`src/rtl/pipe_stage_reg_pkg.sv`:
```
// Shared definitions for the configurable inter-stage pipeline register:
// write-data select codes and the default link-address offset.
package pipe_stage_reg_pkg;

    typedef enum logic [1:0] {
        WDSEL_DR = 2'd0,
        WDSEL_AO = 2'd1,
        WDSEL_PC = 2'd2,
        WDSEL_MD = 2'd3
    } wdsel_e;

    localparam int PC_OFS_DEFAULT = 8;

endpackage

```
`src/rtl/pipe_stage_reg_sat_dec.sv`:
```
// Saturating decrementer: y = max(a - 1, 0), never wraps below zero.
module pipe_stage_reg_sat_dec #(
    parameter int TW = 3
) (
    input  logic [TW-1:0] a,
    output logic [TW-1:0] y
);

    always_comb begin
        y = '0;
        if (a != '0) begin
            y = a - 1'b1;
        end
    end

endmodule

```
`src/rtl/pipe_stage_reg.sv`:
```
// Parametrised MIPS inter-stage register with stall/flush, valid tracking,
// Tnew ageing, forwarding-ready flag and a saturating bubble counter.
module pipe_stage_reg
    import pipe_stage_reg_pkg::*;
#(
    parameter int DW        = 32,
    parameter int AW        = 5,
    parameter int TW        = 3,
    parameter int PC_OFS    = PC_OFS_DEFAULT,
    parameter int HOLD_AGES = 1,
    parameter int CW        = 16
) (
    input  logic          clk,
    input  logic          rst,
    input  logic          stall,
    input  logic          flush,
    input  logic          in_valid,
    input  logic [DW-1:0] IR,
    input  logic [DW-1:0] PC,
    input  logic [DW-1:0] DR,
    input  logic [DW-1:0] AO,
    input  logic [DW-1:0] MD,
    input  logic [AW-1:0] A3,
    input  logic [TW-1:0] Tnew,
    input  logic [1:0]    WDSel,
    output logic          valid_o,
    output logic [DW-1:0] IR_o,
    output logic [DW-1:0] PC_o,
    output logic [DW-1:0] DR_o,
    output logic [DW-1:0] AO_o,
    output logic [AW-1:0] A3_o,
    output logic [TW-1:0] Tnew_o,
    output logic [DW-1:0] WD_o,
    output logic          fwd_en,
    output logic [CW-1:0] bubble_cnt
);

    logic          valid_q, valid_d;
    logic [DW-1:0] ir_q, ir_d;
    logic [DW-1:0] pc_q, pc_d;
    logic [DW-1:0] dr_q, dr_d;
    logic [DW-1:0] ao_q, ao_d;
    logic [AW-1:0] a3_q, a3_d;
    logic [TW-1:0] tnew_q, tnew_d;
    logic [DW-1:0] wd_q, wd_d;
    logic [CW-1:0] bubble_q, bubble_d;

    logic [TW-1:0] tnew_load;
    logic [TW-1:0] tnew_aged;
    logic [DW-1:0] wd_sel;

    pipe_stage_reg_sat_dec #(.TW(TW)) u_dec_load (
        .a (Tnew),
        .y (tnew_load)
    );

    pipe_stage_reg_sat_dec #(.TW(TW)) u_dec_hold (
        .a (tnew_q),
        .y (tnew_aged)
    );

    always_comb begin
        wd_sel = DR;
        case (wdsel_e'(WDSel))
            WDSEL_DR: wd_sel = DR;
            WDSEL_AO: wd_sel = AO;
            WDSEL_PC: wd_sel = PC + DW'(PC_OFS);
            WDSEL_MD: wd_sel = MD;
            default:  wd_sel = DR;
        endcase
    end

    // A load with in_valid low is treated exactly like a flush (bubble).
    always_comb begin
        valid_d  = valid_q;
        ir_d     = ir_q;
        pc_d     = pc_q;
        dr_d     = dr_q;
        ao_d     = ao_q;
        a3_d     = a3_q;
        tnew_d   = tnew_q;
        wd_d     = wd_q;
        bubble_d = bubble_q;

        if (flush || (!stall && !in_valid)) begin
            valid_d = 1'b0;
            ir_d    = '0;
            pc_d    = '0;
            dr_d    = '0;
            ao_d    = '0;
            a3_d    = '0;
            tnew_d  = '0;
            wd_d    = '0;
        end else if (stall) begin
            if (HOLD_AGES != 0) begin
                tnew_d = tnew_aged;
            end
        end else begin
            valid_d = 1'b1;
            ir_d    = IR;
            pc_d    = PC;
            dr_d    = DR;
            ao_d    = AO;
            a3_d    = A3;
            tnew_d  = tnew_load;
            wd_d    = wd_sel;
        end

        if (!valid_d && (bubble_q != {CW{1'b1}})) begin
            bubble_d = bubble_q + 1'b1;
        end
    end

    always_ff @(posedge clk) begin
        if (rst) begin
            valid_q  <= 1'b0;
            ir_q     <= '0;
            pc_q     <= '0;
            dr_q     <= '0;
            ao_q     <= '0;
            a3_q     <= '0;
            tnew_q   <= '0;
            wd_q     <= '0;
            bubble_q <= '0;
        end else begin
            valid_q  <= valid_d;
            ir_q     <= ir_d;
            pc_q     <= pc_d;
            dr_q     <= dr_d;
            ao_q     <= ao_d;
            a3_q     <= a3_d;
            tnew_q   <= tnew_d;
            wd_q     <= wd_d;
            bubble_q <= bubble_d;
        end
    end

    assign valid_o    = valid_q;
    assign IR_o       = ir_q;
    assign PC_o       = pc_q;
    assign DR_o       = dr_q;
    assign AO_o       = ao_q;
    assign A3_o       = a3_q;
    assign Tnew_o     = tnew_q;
    assign WD_o       = wd_q;
    assign bubble_cnt = bubble_q;
    assign fwd_en     = valid_q && (a3_q != '0) && (tnew_q == '0);

endmodule

```
`config.mk`:
```
export PLATFORM = asap7
export DESIGN_NAME = pipe_stage_reg
export DESIGN_NICKNAME = d
export VERILOG_FILES = /design/src/rtl/pipe_stage_reg_pkg.sv /design/src/rtl/pipe_stage_reg_sat_dec.sv /design/src/rtl/pipe_stage_reg.sv
export SDC_FILE = /design/constraint.sdc
export NUM_CORES = 1
export LEC_CHECK = 0
export ABC_AREA = 0
export BUFFER_PORTS_ARGS = -buffer_cell BUFx2_ASAP7_75t_R
export CORE_UTILIZATION = 52
export CORNER = TC
export CTS_CLUSTER_DIAMETER = 25
export CTS_CLUSTER_SIZE = 24
export DETAILED_ROUTE_END_ITERATION = 10
export HOLD_SLACK_MARGIN = 3.0
export PLACE_DENSITY = 0.86
export REMOVE_ABC_BUFFERS = 1
export SLEW_MARGIN = 25
export SYNTH_ARGS = -nofsm -noshare
export SYNTH_HDL_FRONTEND = slang
export SYNTH_SLANG_ARGS = --single-unit
```
`constraint.sdc`:
```
# times in ps, capacitances in fF
create_clock -name clk -period 330 [get_ports clk]
set_input_delay 49.5 -clock clk [delete_from_list [all_inputs] [get_ports clk]]
set_output_delay 49.5 -clock clk [all_outputs]
set_load 3 [all_outputs]
```
Word level (Yosys, flattened, before mapping)
Index checks and enable logic that the tools add are counted.
- add/sub/neg operators: 4
- multiply operators: 0
- divide/modulo/power cells: 0
- magnitude comparators: 0
- equality and inequality tests: 4
- shift operators: 0
- muxes and demuxes: 6
- bitwise logic cells: 0
- reductions and logical operators: 14
- operators by type and width (kind ; number):
    case mux 32 bit (4 select lines) ; 1
    adder 32 x 4 -> 32 bit, second input constant ; 1
    adder 16 x 1 -> 16 bit, second input constant ; 1
    != test 16 bit, second input constant ; 1
    two-way mux 3 bit ; 3
    nonzero test 3 bit ; 2
    subtractor 3 x 1 -> 3 bit, second input constant ; 2
    nonzero test 5 bit ; 1
    equality test 2 bit, second input constant ; 2
    logical AND 1 bit ; 4
    zero test 1 bit ; 3
    zero test 3 bit ; 1
    equality test 2 x 1 -> 1 bit, second input constant ; 1
    zero test 2 bit ; 1
    two-way mux 1 bit ; 2
    OR reduction 2 bit ; 1
    logical OR 1 bit ; 1
- register bits: 185
- latch bits: 0
- bits in writable memories: 0
- memory bits (read-only): 0
- input bits: 175
- output and inout port bits: 186
- memories kept: 0

Longest topological paths before layout
Gate-level depths: netlist of run 1.
- word-level depth: 6
- gate-level depth with buffers: 6
- mapped depth without buffers: 5

Hierarchy
Synthesis of run 1 repeated with hierarchy kept, for this count alone.
- cells, all modules: 1061
- area total of the unflattened synthesis: 131.030 µm²
- by module, submodules not included (module ; instances ; cells each ; area an instance (µm²) ; seq. area each (µm²)):
    pipe_stage_reg ; 1 ; 1049 ; 129.981 ; 53.946
    pipe_stage_reg_sat_dec ; 2 ; 6 ; 0.525 ; 0.000

Worst setup path before layout of run 1
No wires, ideal clock.
- kind: register -> register
- from: reg bubble_q[1], in the netlist bubble_cnt[1]
- to: reg bubble_q[12], in the netlist bubble_cnt[12]
- setup time: 20.9 ps
- arrival: 265.1 ps
- data required time: 309.1 ps
- setup slack: 44.0 ps
- stages on the path, launching flop included: 6
- path buffers: 0
- clock period less this slack: 286.0 ps
- cells stage by stage: DFFHQNx1 > OR4x1 > OR3x2 > OR3x1 > OR4x1 > AOI21x1
- cells in the longest elaborated chain, start to end: 2
- RTL lines (item ; line ; RTL):
    from (decl) ; pipe_stage_reg.sv:46 ; logic [CW-1:0] bubble_q, bubble_d;
    from (signal assigned) ; pipe_stage_reg.sv:134 ; bubble_q <= bubble_d;
    parallel branches: the longest is 2 deep, another holds adder 16 x 1 -> 16 bit ; n/a ;
Several ways; the timed one is not identified.
A chain may end at the register's enable or synchronous reset.

Worst setup path in the final report of run 1
- from: reg a3_q[3], in the netlist A3_o[3]
- to: out fwd_en
- cells in the longest elaborated chain, start to end: 3
- RTL lines (item ; line ; RTL):
    from (decl) ; pipe_stage_reg.sv:43 ; logic [AW-1:0] a3_q, a3_d;
    from (signal assigned) ; pipe_stage_reg.sv:121 ; a3_q <= '0;
    from (signal assigned) ; pipe_stage_reg.sv:131 ; a3_q <= a3_d;
    nonzero test 5 bit ; pipe_stage_reg.sv:147 ; assign fwd_en = valid_q && (a3_q != '0) && (tnew_q == '0);
    logical AND 1 bit (2 in series) ; pipe_stage_reg.sv:147 ;
    to (decl) ; pipe_stage_reg.sv:34 ; output logic fwd_en,
No other way between the ends.

==> results.md, run 1 <==
* Slowest library cell on the worst path: DFFHQNx1
* Pleak at 156 nW
* WL final at 3.52 mm
* Number of synthesized register bits at 185
* Via density at 7.35
* Pwr dens at 9450 mW/mm²
* Flop2flop setup slack at 40 ps
* Endpoints failing setup at 0
* Postcts setup bufs at 0
* Final worst path period need at 298 ps
* Fmax at 3350 MHz
* Num CTS Buffers at 17
* Die width at 18.0 µm
* Cell Rows at 58
* Area contributors post-synth: DFFHQNx1 41%, OA211x2 14%, OR2x2 9.1%
* Mapped Cells at 1062
* Min-Delay Path Depth at 3
* Top delay family on crit path: simple AND/OR/NAND/NOR gates
* Relative slew slack at 0.233
* Starting Density at 0.531
* Initial DRC Count at 316
* Avg WL per Cell at 2.32 µm
* Worst-path fanout max at 2
* Setup_tns at 0 ps
* Hold WC Path Type: in -> reg
* Post-Syn Area at 132 µm²
* Cell with the most instances after synthesis: INVx1
* R2r startpoint: bubble_cnt[2]$_SDFFE_PP0P_
* Number of port buffers at 360
* Critical Path AT at 249 ps
* Final Cycle Share at 0.904
* Number of global-route vias before repair at 10.3k
* Finished Layout Cells at 1517
* Top Ports at 361
* Longest Clk Path Bufs at 2
* Clock slew at reported path FFs at 19 ps
* Post-synth top area share at 0.407
* PnR worst setup slack at 31.7 ps
* Worst Hold Endpoint: WD_o[22]$_SDFFE_PP0N_
* CTS sink cnt at 185
* Share of cells above drive strength 1 at 0.577
* CP cell instances: AND5x1 > INVx1 > AND5x1 > BUFx2
* Diode count at 0
* Crit Path Class: reg -> out
* Top post-synthesis cells by count: 201 x INVx1, 185 x DFFHQNx1, 163 x OA211x2
* First-pass GRT wire length at 5.28 mm
* Drt drc at 0
* Multi-input logic area at 64.2 µm²
* Outcome: finished, final reports clean
* Die height at 18.0 µm
* CTS tree: done
* Final design utilization at 0.666
* TritonRoute pass-1 iters at 6
* Unrepaired setup endpoints after global routing: no
* Routed Antenna Nets at 0
* CP Capture Type: primary output
* Routability cong. at 0.576
* Startpoint Class: flop
* Clock latency on the worst-skew pair at 90 ps
* Core footprint at 249 µm²
* Largest net degree at the start of global routing at 120
* Critical R2R Capture: bubble_cnt[12]$_SDFFE_PP0P_
* Register Area at 53.9 µm²
* Clk root buf: BUFx4
* Final Hold Fails at 0
* Die area at 322 µm²
* Max-slew violation count at 0
* Area Growth Syn to Fin at 25.4%
* Crit path top cell by count: AND5x1
* Clock H-tree levels at 4
* Worst EP required at 281 ps
* Asr flop ratio synth at 0
* Gr ovfl total at 0
* Synthesized area per cell at 0.125 µm²
* Buf+Inv Stages, Crit Path at 2
* Worst-margin pin slew at 245 ps
* Sequential share of the synthesized area at 0.407
* FILL cells at 1266
* Main flop type after synthesis: DFFHQNx1
* Pre-CTS setup slack at 34.9 ps
* Max Cap Viol at 0
* Worst r2r path cells at 5
* DPL Wire Length at 2.61 mm
* Yosys warning count at 1
* Maximum VDD drop at 3600 µV
* Layout Nets at 1563
* Fin Hold WS at 7.32 ps
* Total placed cells including tap cells at 1483
* Netlist cell types at 35
* DR vias at 11.2k
* Clk_skew at 8.07 ps
* Total track usage at 0.127
* HP Start: DR[22]
* Crit-path max cell delay at 55 ps
* Leading area contributor after synthesis: DFFHQNx1
worst max-delay path by stage:
stage / startpoint / to / slack [ps] / cells past startpoint
floorplan: stall / bubble_cnt[1]$_SDFFE_PP0P_ / -240 / 5
global placement: PC[3] / WD_o[22]$_SDFFE_PP0N_ / 40 / 7
detailed placement: PC[3] / WD_o[22]$_SDFFE_PP0N_ / 35 / 7
CTS: A3_o[3]$_SDFFE_PP0N_ / fwd_en / 30 / 4
global route: A3_o[3]$_SDFFE_PP0N_ / fwd_en / 22 / 4
finish: A3_o[3]$_SDFFE_PP0N_ / fwd_en / 32 / 4
power by group:
part / total [W] / internal (W) / leakage [nW] / switching, W
Sequential: 0.000698 / 0.000690 / 41.0 / 0.00000751
Clock: 0.000609 / 0.000318 / 8.68 / 0.000291
Combinational: 0.000262 / 0.000132 / 107 / 0.000130
Total: 0.00157 / 0.00114 / 156 / 0.000428
worst min-delay path: stages:
cell and delay (ps):
BUFx2 17, OA21x2 22, AO32x1 19
per-layer routing:
| layer | wire [µm] | global-route usage |
|---|---|---|
| M2 | 1180 | 0.275 |
| M3 | 1560 | 0.234 |
| M4 | 563 | 0.0701 |
| M5 | 221 | 0.0502 |
| M6 | 0 | 0 |
| M7 | 0 | 0 |
repair_timing:
| action | in CTS | in global routing |
|---|---|---|
| hold endpoints to repair | 3 | 1 |
| resized for setup | 0 | 0 |
| hold buffers | 1 | 1 |
cell families after synthesis:
kind of cell	after synthesis	share of synthesized area
AO/OA/AOI/OAI	295	0.260
AND/OR/NAND/NOR	286	0.198
buffers and inverters	274	0.108
flip-flops	185	0.407
XOR/XNOR	22	0.0268
through the flow:
stage	total power, W	cell area (µm²)
global route	0.00160	166
floorplan	0.000876	127
CTS	0.00157	166
detailed placement	0.000983	159
finish	0.00157	166
global placement	0.000981	159
final cells by class:
class	count	share of cell area
clock buffer	22	0.0279
multi-input combinational	603	0.387
tap	116	0.0204
sequential	185	0.325
clock inverter	10	0.0151
timing repair buffer	380	0.172
inverter	201	0.0532
flip-flops by register name (all words and copies together) (netlist names):
signal,count
AO_o,32
DR_o,32
IR_o,32
PC_o,32
WD_o,32
bubble_cnt,16
A3_o,5
Tnew_o,3
valid_o,1
placed cells by master, fill, tap and decap left out, drive strengths merged, types with 8 or more instances in the layout:
cell / n
OR4: 9
INV: 205
XOR2: 17
BUF: 402
AO21: 54
AND3: 36
AND5: 10
AND4: 18
OA21: 22
AO221: 22
AOI21: 8
DFFHQN: 185
NAND2: 13
OR3: 14
OR2: 138
NOR2: 12
AND2: 32
AO31: 8
OA211: 163
Power figures use the tool's default switching activity.
==> run 2: changes to the inputs <==
--- a/config.mk
+++ b/config.mk
@@ -5,15 +5,15 @@
 export SDC_FILE = /design/constraint.sdc
 export NUM_CORES = 1
 export LEC_CHECK = 0
-export ABC_AREA = 0
+export ABC_AREA = 1
 export BUFFER_PORTS_ARGS = -buffer_cell BUFx2_ASAP7_75t_R
-export CORE_UTILIZATION = 52
+export CORE_UTILIZATION = 48
 export CORNER = TC
 export CTS_CLUSTER_DIAMETER = 25
 export CTS_CLUSTER_SIZE = 24
 export DETAILED_ROUTE_END_ITERATION = 10
 export HOLD_SLACK_MARGIN = 3.0
-export PLACE_DENSITY = 0.86
+export PLACE_DENSITY = 0.82
 export REMOVE_ABC_BUFFERS = 1
 export SLEW_MARGIN = 25
 export SYNTH_ARGS = -nofsm -noshare
==> constraint.sdc (replaced) <==
# times in ps, capacitances in fF
create_clock -name clk -period 262 [get_ports clk]
set_input_delay 39.3 -clock clk [delete_from_list [all_inputs] [get_ports clk]]
set_output_delay 39.3 -clock clk [all_outputs]
set_load 3 [all_outputs]
==> run 2 against run 1 <==
The run now ends with setup timing unresolved. Die area increased by 19%. Clock power rose by 23%. Flip-flop and latch count stayed put. Global-route usage down 0.26 points.
==> results.md, run 2 <==
* Hold WC Path Type: in -> reg
* DPL Wire Length at 2.91 mm (+12%)
* Number of port buffers at 360 (unchanged)
* PnR worst setup slack at -21.2 ps (-53.0 ps)
* Yosys warning count at 1 (unchanged)
* CP Capture Type: primary output
* Crit Path Class: reg -> out
* Flop2flop setup slack at -8 ps (-48 ps)
* Num CTS Buffers at 17 (unchanged)
* Outcome: finished with violations
* Placed Instance Area at 179 µm² (+13%)
* Fmax at 3530 MHz
* Most frequent cells in the layout: 533 x BUFx2, 215 x INVx1, 194 x NOR2x1
* CP cell instances: INVx1 > OR5x1 > AND4x1 > BUFx3
* Buf+Inv Stages, Crit Path at 2 (unchanged)
* Top delay family on crit path: simple AND/OR/NAND/NOR gates
* Number of global-route vias before repair at 12.3k (+19%)
* Clock H-tree levels at 4 (unchanged)
* Relative slew slack at 0.264 (+0.0308)
* Layout Nets at 2024 (+29%)
* Cell with the most instances after synthesis: INVx1
* Finished Layout Cells at 1990 (+31%)
* Share of cells above drive strength 1 at 0.473 (-0.104)
* Avg WL per Cell at 2.02 µm (-13%)
* Fin area at 200 µm² (+20%)
* Pleak at 188 nW (+20%)
* Slowest library cell on the worst path: DFFHQNx1
* Clk_skew at 5.12 ps (-2.95 ps)
* Total track usage at 0.124 (-0.00264)
* Cell Rows at 64 (+10%)
* Final worst path period need at 283 ps
* Crit-path max cell delay at 56 ps (about the same)
* Die height at 19.6 µm (+9.1%)
* Initial DRC Count at 273 (-14%)
* M3 WL at 1.86 mm (+20%)
* Max Cap Viol at 0 (unchanged)
* Min-Delay Path Depth at 4 (+1)
* Failing checks: setup timing
* Critical Path AT at 244 ps (-5 ps)
* Routability cong. at 0.571 (-0.85%)
* Leading area contributor after synthesis: DFFHQNx1
* Die area at 384 µm² (+19%)
* Mapped Cells at 1302 (+23%)
* Starting Density at 0.490 (-0.0411)
* Clk root buf: BUFx4
* Longest Clk Path Bufs at 2 (unchanged)
* Asr flop ratio synth at 0 (unchanged)
* Setup_tns at -67.6 ps (-67.6 ps)
* Sequential share of the synthesized area at 0.363 (-0.0441)
* Final Cycle Share at 1.08
* HP Start: PC[12]
* R2r startpoint: bubble_cnt[0]$_SDFFE_PP0P_
* Final design utilization at 0.658 (-0.00773)
* Worst r2r path cells at 10 (+5)
* WL final at 4.02 mm (+14%)
* Adder-Cell Fraction of Synth Area at 0 (unchanged)
* Clock slew at reported path FFs at 18 ps (about the same)
* Via density at 6.43 (-13%)
* Diode count at 0 (unchanged)
* Largest family of logic cells by synthesized area: simple AND/OR/NAND/NOR gates
* Final Hold Fails at 0 (unchanged)
* Core footprint at 303 µm² (+22%)
* Area Growth Syn to Fin at 34.4%
* Area contributors post-synth: DFFHQNx1 36%, NOR2x1 11%, AO21x1 10%
* Critical R2R Capture: bubble_cnt[7]$_SDFFE_PP0P_
* Most common cell after layout, fill and taps aside: BUFx2
* Unrepaired setup endpoints after global routing: yes
* Die width at 19.6 µm (+9.1%)
* TritonRoute pass-1 iters at 4 (-2)
* Simple-gate area share of the yosys netlist at 0.300 (+0.102)
* Post-Syn Area at 149 µm² (+12%)
* Synthesized area per cell at 0.114 µm² (-8.5%)
* Drt drc at 0 (unchanged)
* Total placed cells including tap cells at 1776 (+20%)
* Clock latency on the worst-skew pair at 86 ps (-4 ps)
* Startpoint Class: flop
* Max-slew violation count at 0 (unchanged)
* Worst Hold Endpoint: WD_o[12]$_SDFFE_PP0N_
* Largest net degree at the start of global routing at 94 (-22%)
* Routed Antenna Nets at 0 (unchanged)
* Post-synth top area share at 0.363 (-0.0441)
* M2 wire length at 1.45 mm (+22%)
* Number of synthesized register bits at 185 (unchanged)
* Worst EP required at 223 ps (-58 ps)
* Netlist cell types at 32 (-8.6%)
* Pwr dens at 10100 mW/mm² (+7.4%)
* Top Ports at 361 (unchanged)
* Worst-margin pin slew at 236 ps (-9.85 ps)
* Top post-synthesis cells by count: 218 x INVx1, 194 x NOR2x1, 185 x DFFHQNx1
* DR WL M4 at 475 µm (-16%)
* Post-synthesis xor/xnor area fraction at 0.0119 (-0.0149)
* Maximum VDD drop at 5040 µV (+40%)
* CTS tree: done
* Worst-path fanout max at 2 (unchanged)
* CTS sink cnt at 185 (unchanged)
* Gr ovfl total at 0 (unchanged)
* Main flop type after synthesis: DFFHQNx1
* First-pass GRT wire length at 6.12 mm (+16%)
* Compound-gate portion of the synthesized area at 0.221 (-0.0390)
* Endpoints failing setup at 11 (+11)
* DR vias at 12.8k (+15%)
run 2: cell count changes after synthesis, sizes merged, moves of 17 or more:
cell | previous run | this run
NOR2 | 12 | 199
OA211 | 163 | 5
OR2 | 138 | 0
AND2 | 32 | 156
AO21 | 54 | 173
NAND2 | 13 | 95
AOI21 | 8 | 37
OAI21 | 5 | 31
INV | 201 | 225
OA21 | 22 | 44
AND3 | 36 | 16
AND4 | 18 | 1
run 2: final cells by class:
class | count | area, µm²
Clock buffer | 23 | 4.94
Sequential cell | 185 | 53.9
Fill cell | 1512 | 104
Inverter | 225 | 10.1
Timing Repair Buffer | 599 | 45.7
Clock inverter | 9 | 1.28
Tap cell | 128 | 3.73
Multi-Input combinational cell | 821 | 79.9
run 2: cell families after synthesis:
logic type      after synthesis
flops                       185
buf+inv                     296
simple gates                491
compound gates              319
xor+xnor                     11
run 2: report_power, final:
group	total (W)	internal, W	leakage [nW]	switching, W
Sequential	0.000878	0.000864	40.9	0.0000140
Combinational	0.000394	0.000193	139	0.000201
Clock	0.000752	0.000414	8.49	0.000338
Total	0.00202	0.00147	188	0.000553
run 2: worst reg2reg max path, stage by stage, from the launching register on:
cell      delay [ps]
DFFHQNx1          65
NOR2x2            20
NAND2x2           19
NOR2x2            15
NAND3x2           30
NOR2x2            25
NAND2x2           16
AOI21x1           17
BUFx6f            29
NAND2x2           15
AOI21x1           10
run 2: stage by stage:
| stage | worst slack, ps | hold WS, ps | total power, W |
|---|---|---|---|
| 6_report | -21.2 | 6.49 | 0.00202 |
| 5_1_grt | -32.1 | 3.13 | 0.00207 |
| 4_1_cts | -27.3 | 3.01 | 0.00202 |
| 3_5_place_dp | 1.20 | 53.8 | 0.00125 |
| 3_3_place_gp | 4.49 | 53.6 | 0.00125 |
| 2_1_floorplan | -742 | 34.0 | 0.00112 |
run 2: worst max-delay path by stage:
stage,cells after the start,to,from
CTS,4,fwd_en,A3_o[1]$_SDFFE_PP0N_
detailed placement,10,bubble_cnt[14]$_SDFFE_PP0P_,bubble_cnt[0]$_SDFFE_PP0P_
global placement,10,bubble_cnt[14]$_SDFFE_PP0P_,bubble_cnt[0]$_SDFFE_PP0P_
floorplan,6,WD_o[15]$_SDFFE_PP0N_,stall
finish,4,fwd_en,A3_o[2]$_SDFFE_PP0N_
global route,4,fwd_en,A3_o[4]$_SDFFE_PP0N_
run 2: what timing repair did:
item                                    4_1_cts  5_1_grt
endpoints found under the setup margin        1       16
hold buffers                                150       25
cloned                                        0        1
setup buffers                                 3        3
pin swaps                                     1        6
resized for setup                             1       18
hold endpoints to repair                    156       25
run 2: per-layer routing:
metal	part of all wire	global-route usage
M2	0.36	0.265
M3	0.46	0.244
M7	0	0
M4	0.12	0.0558
M5	0.059	0.0441
M6	0	0
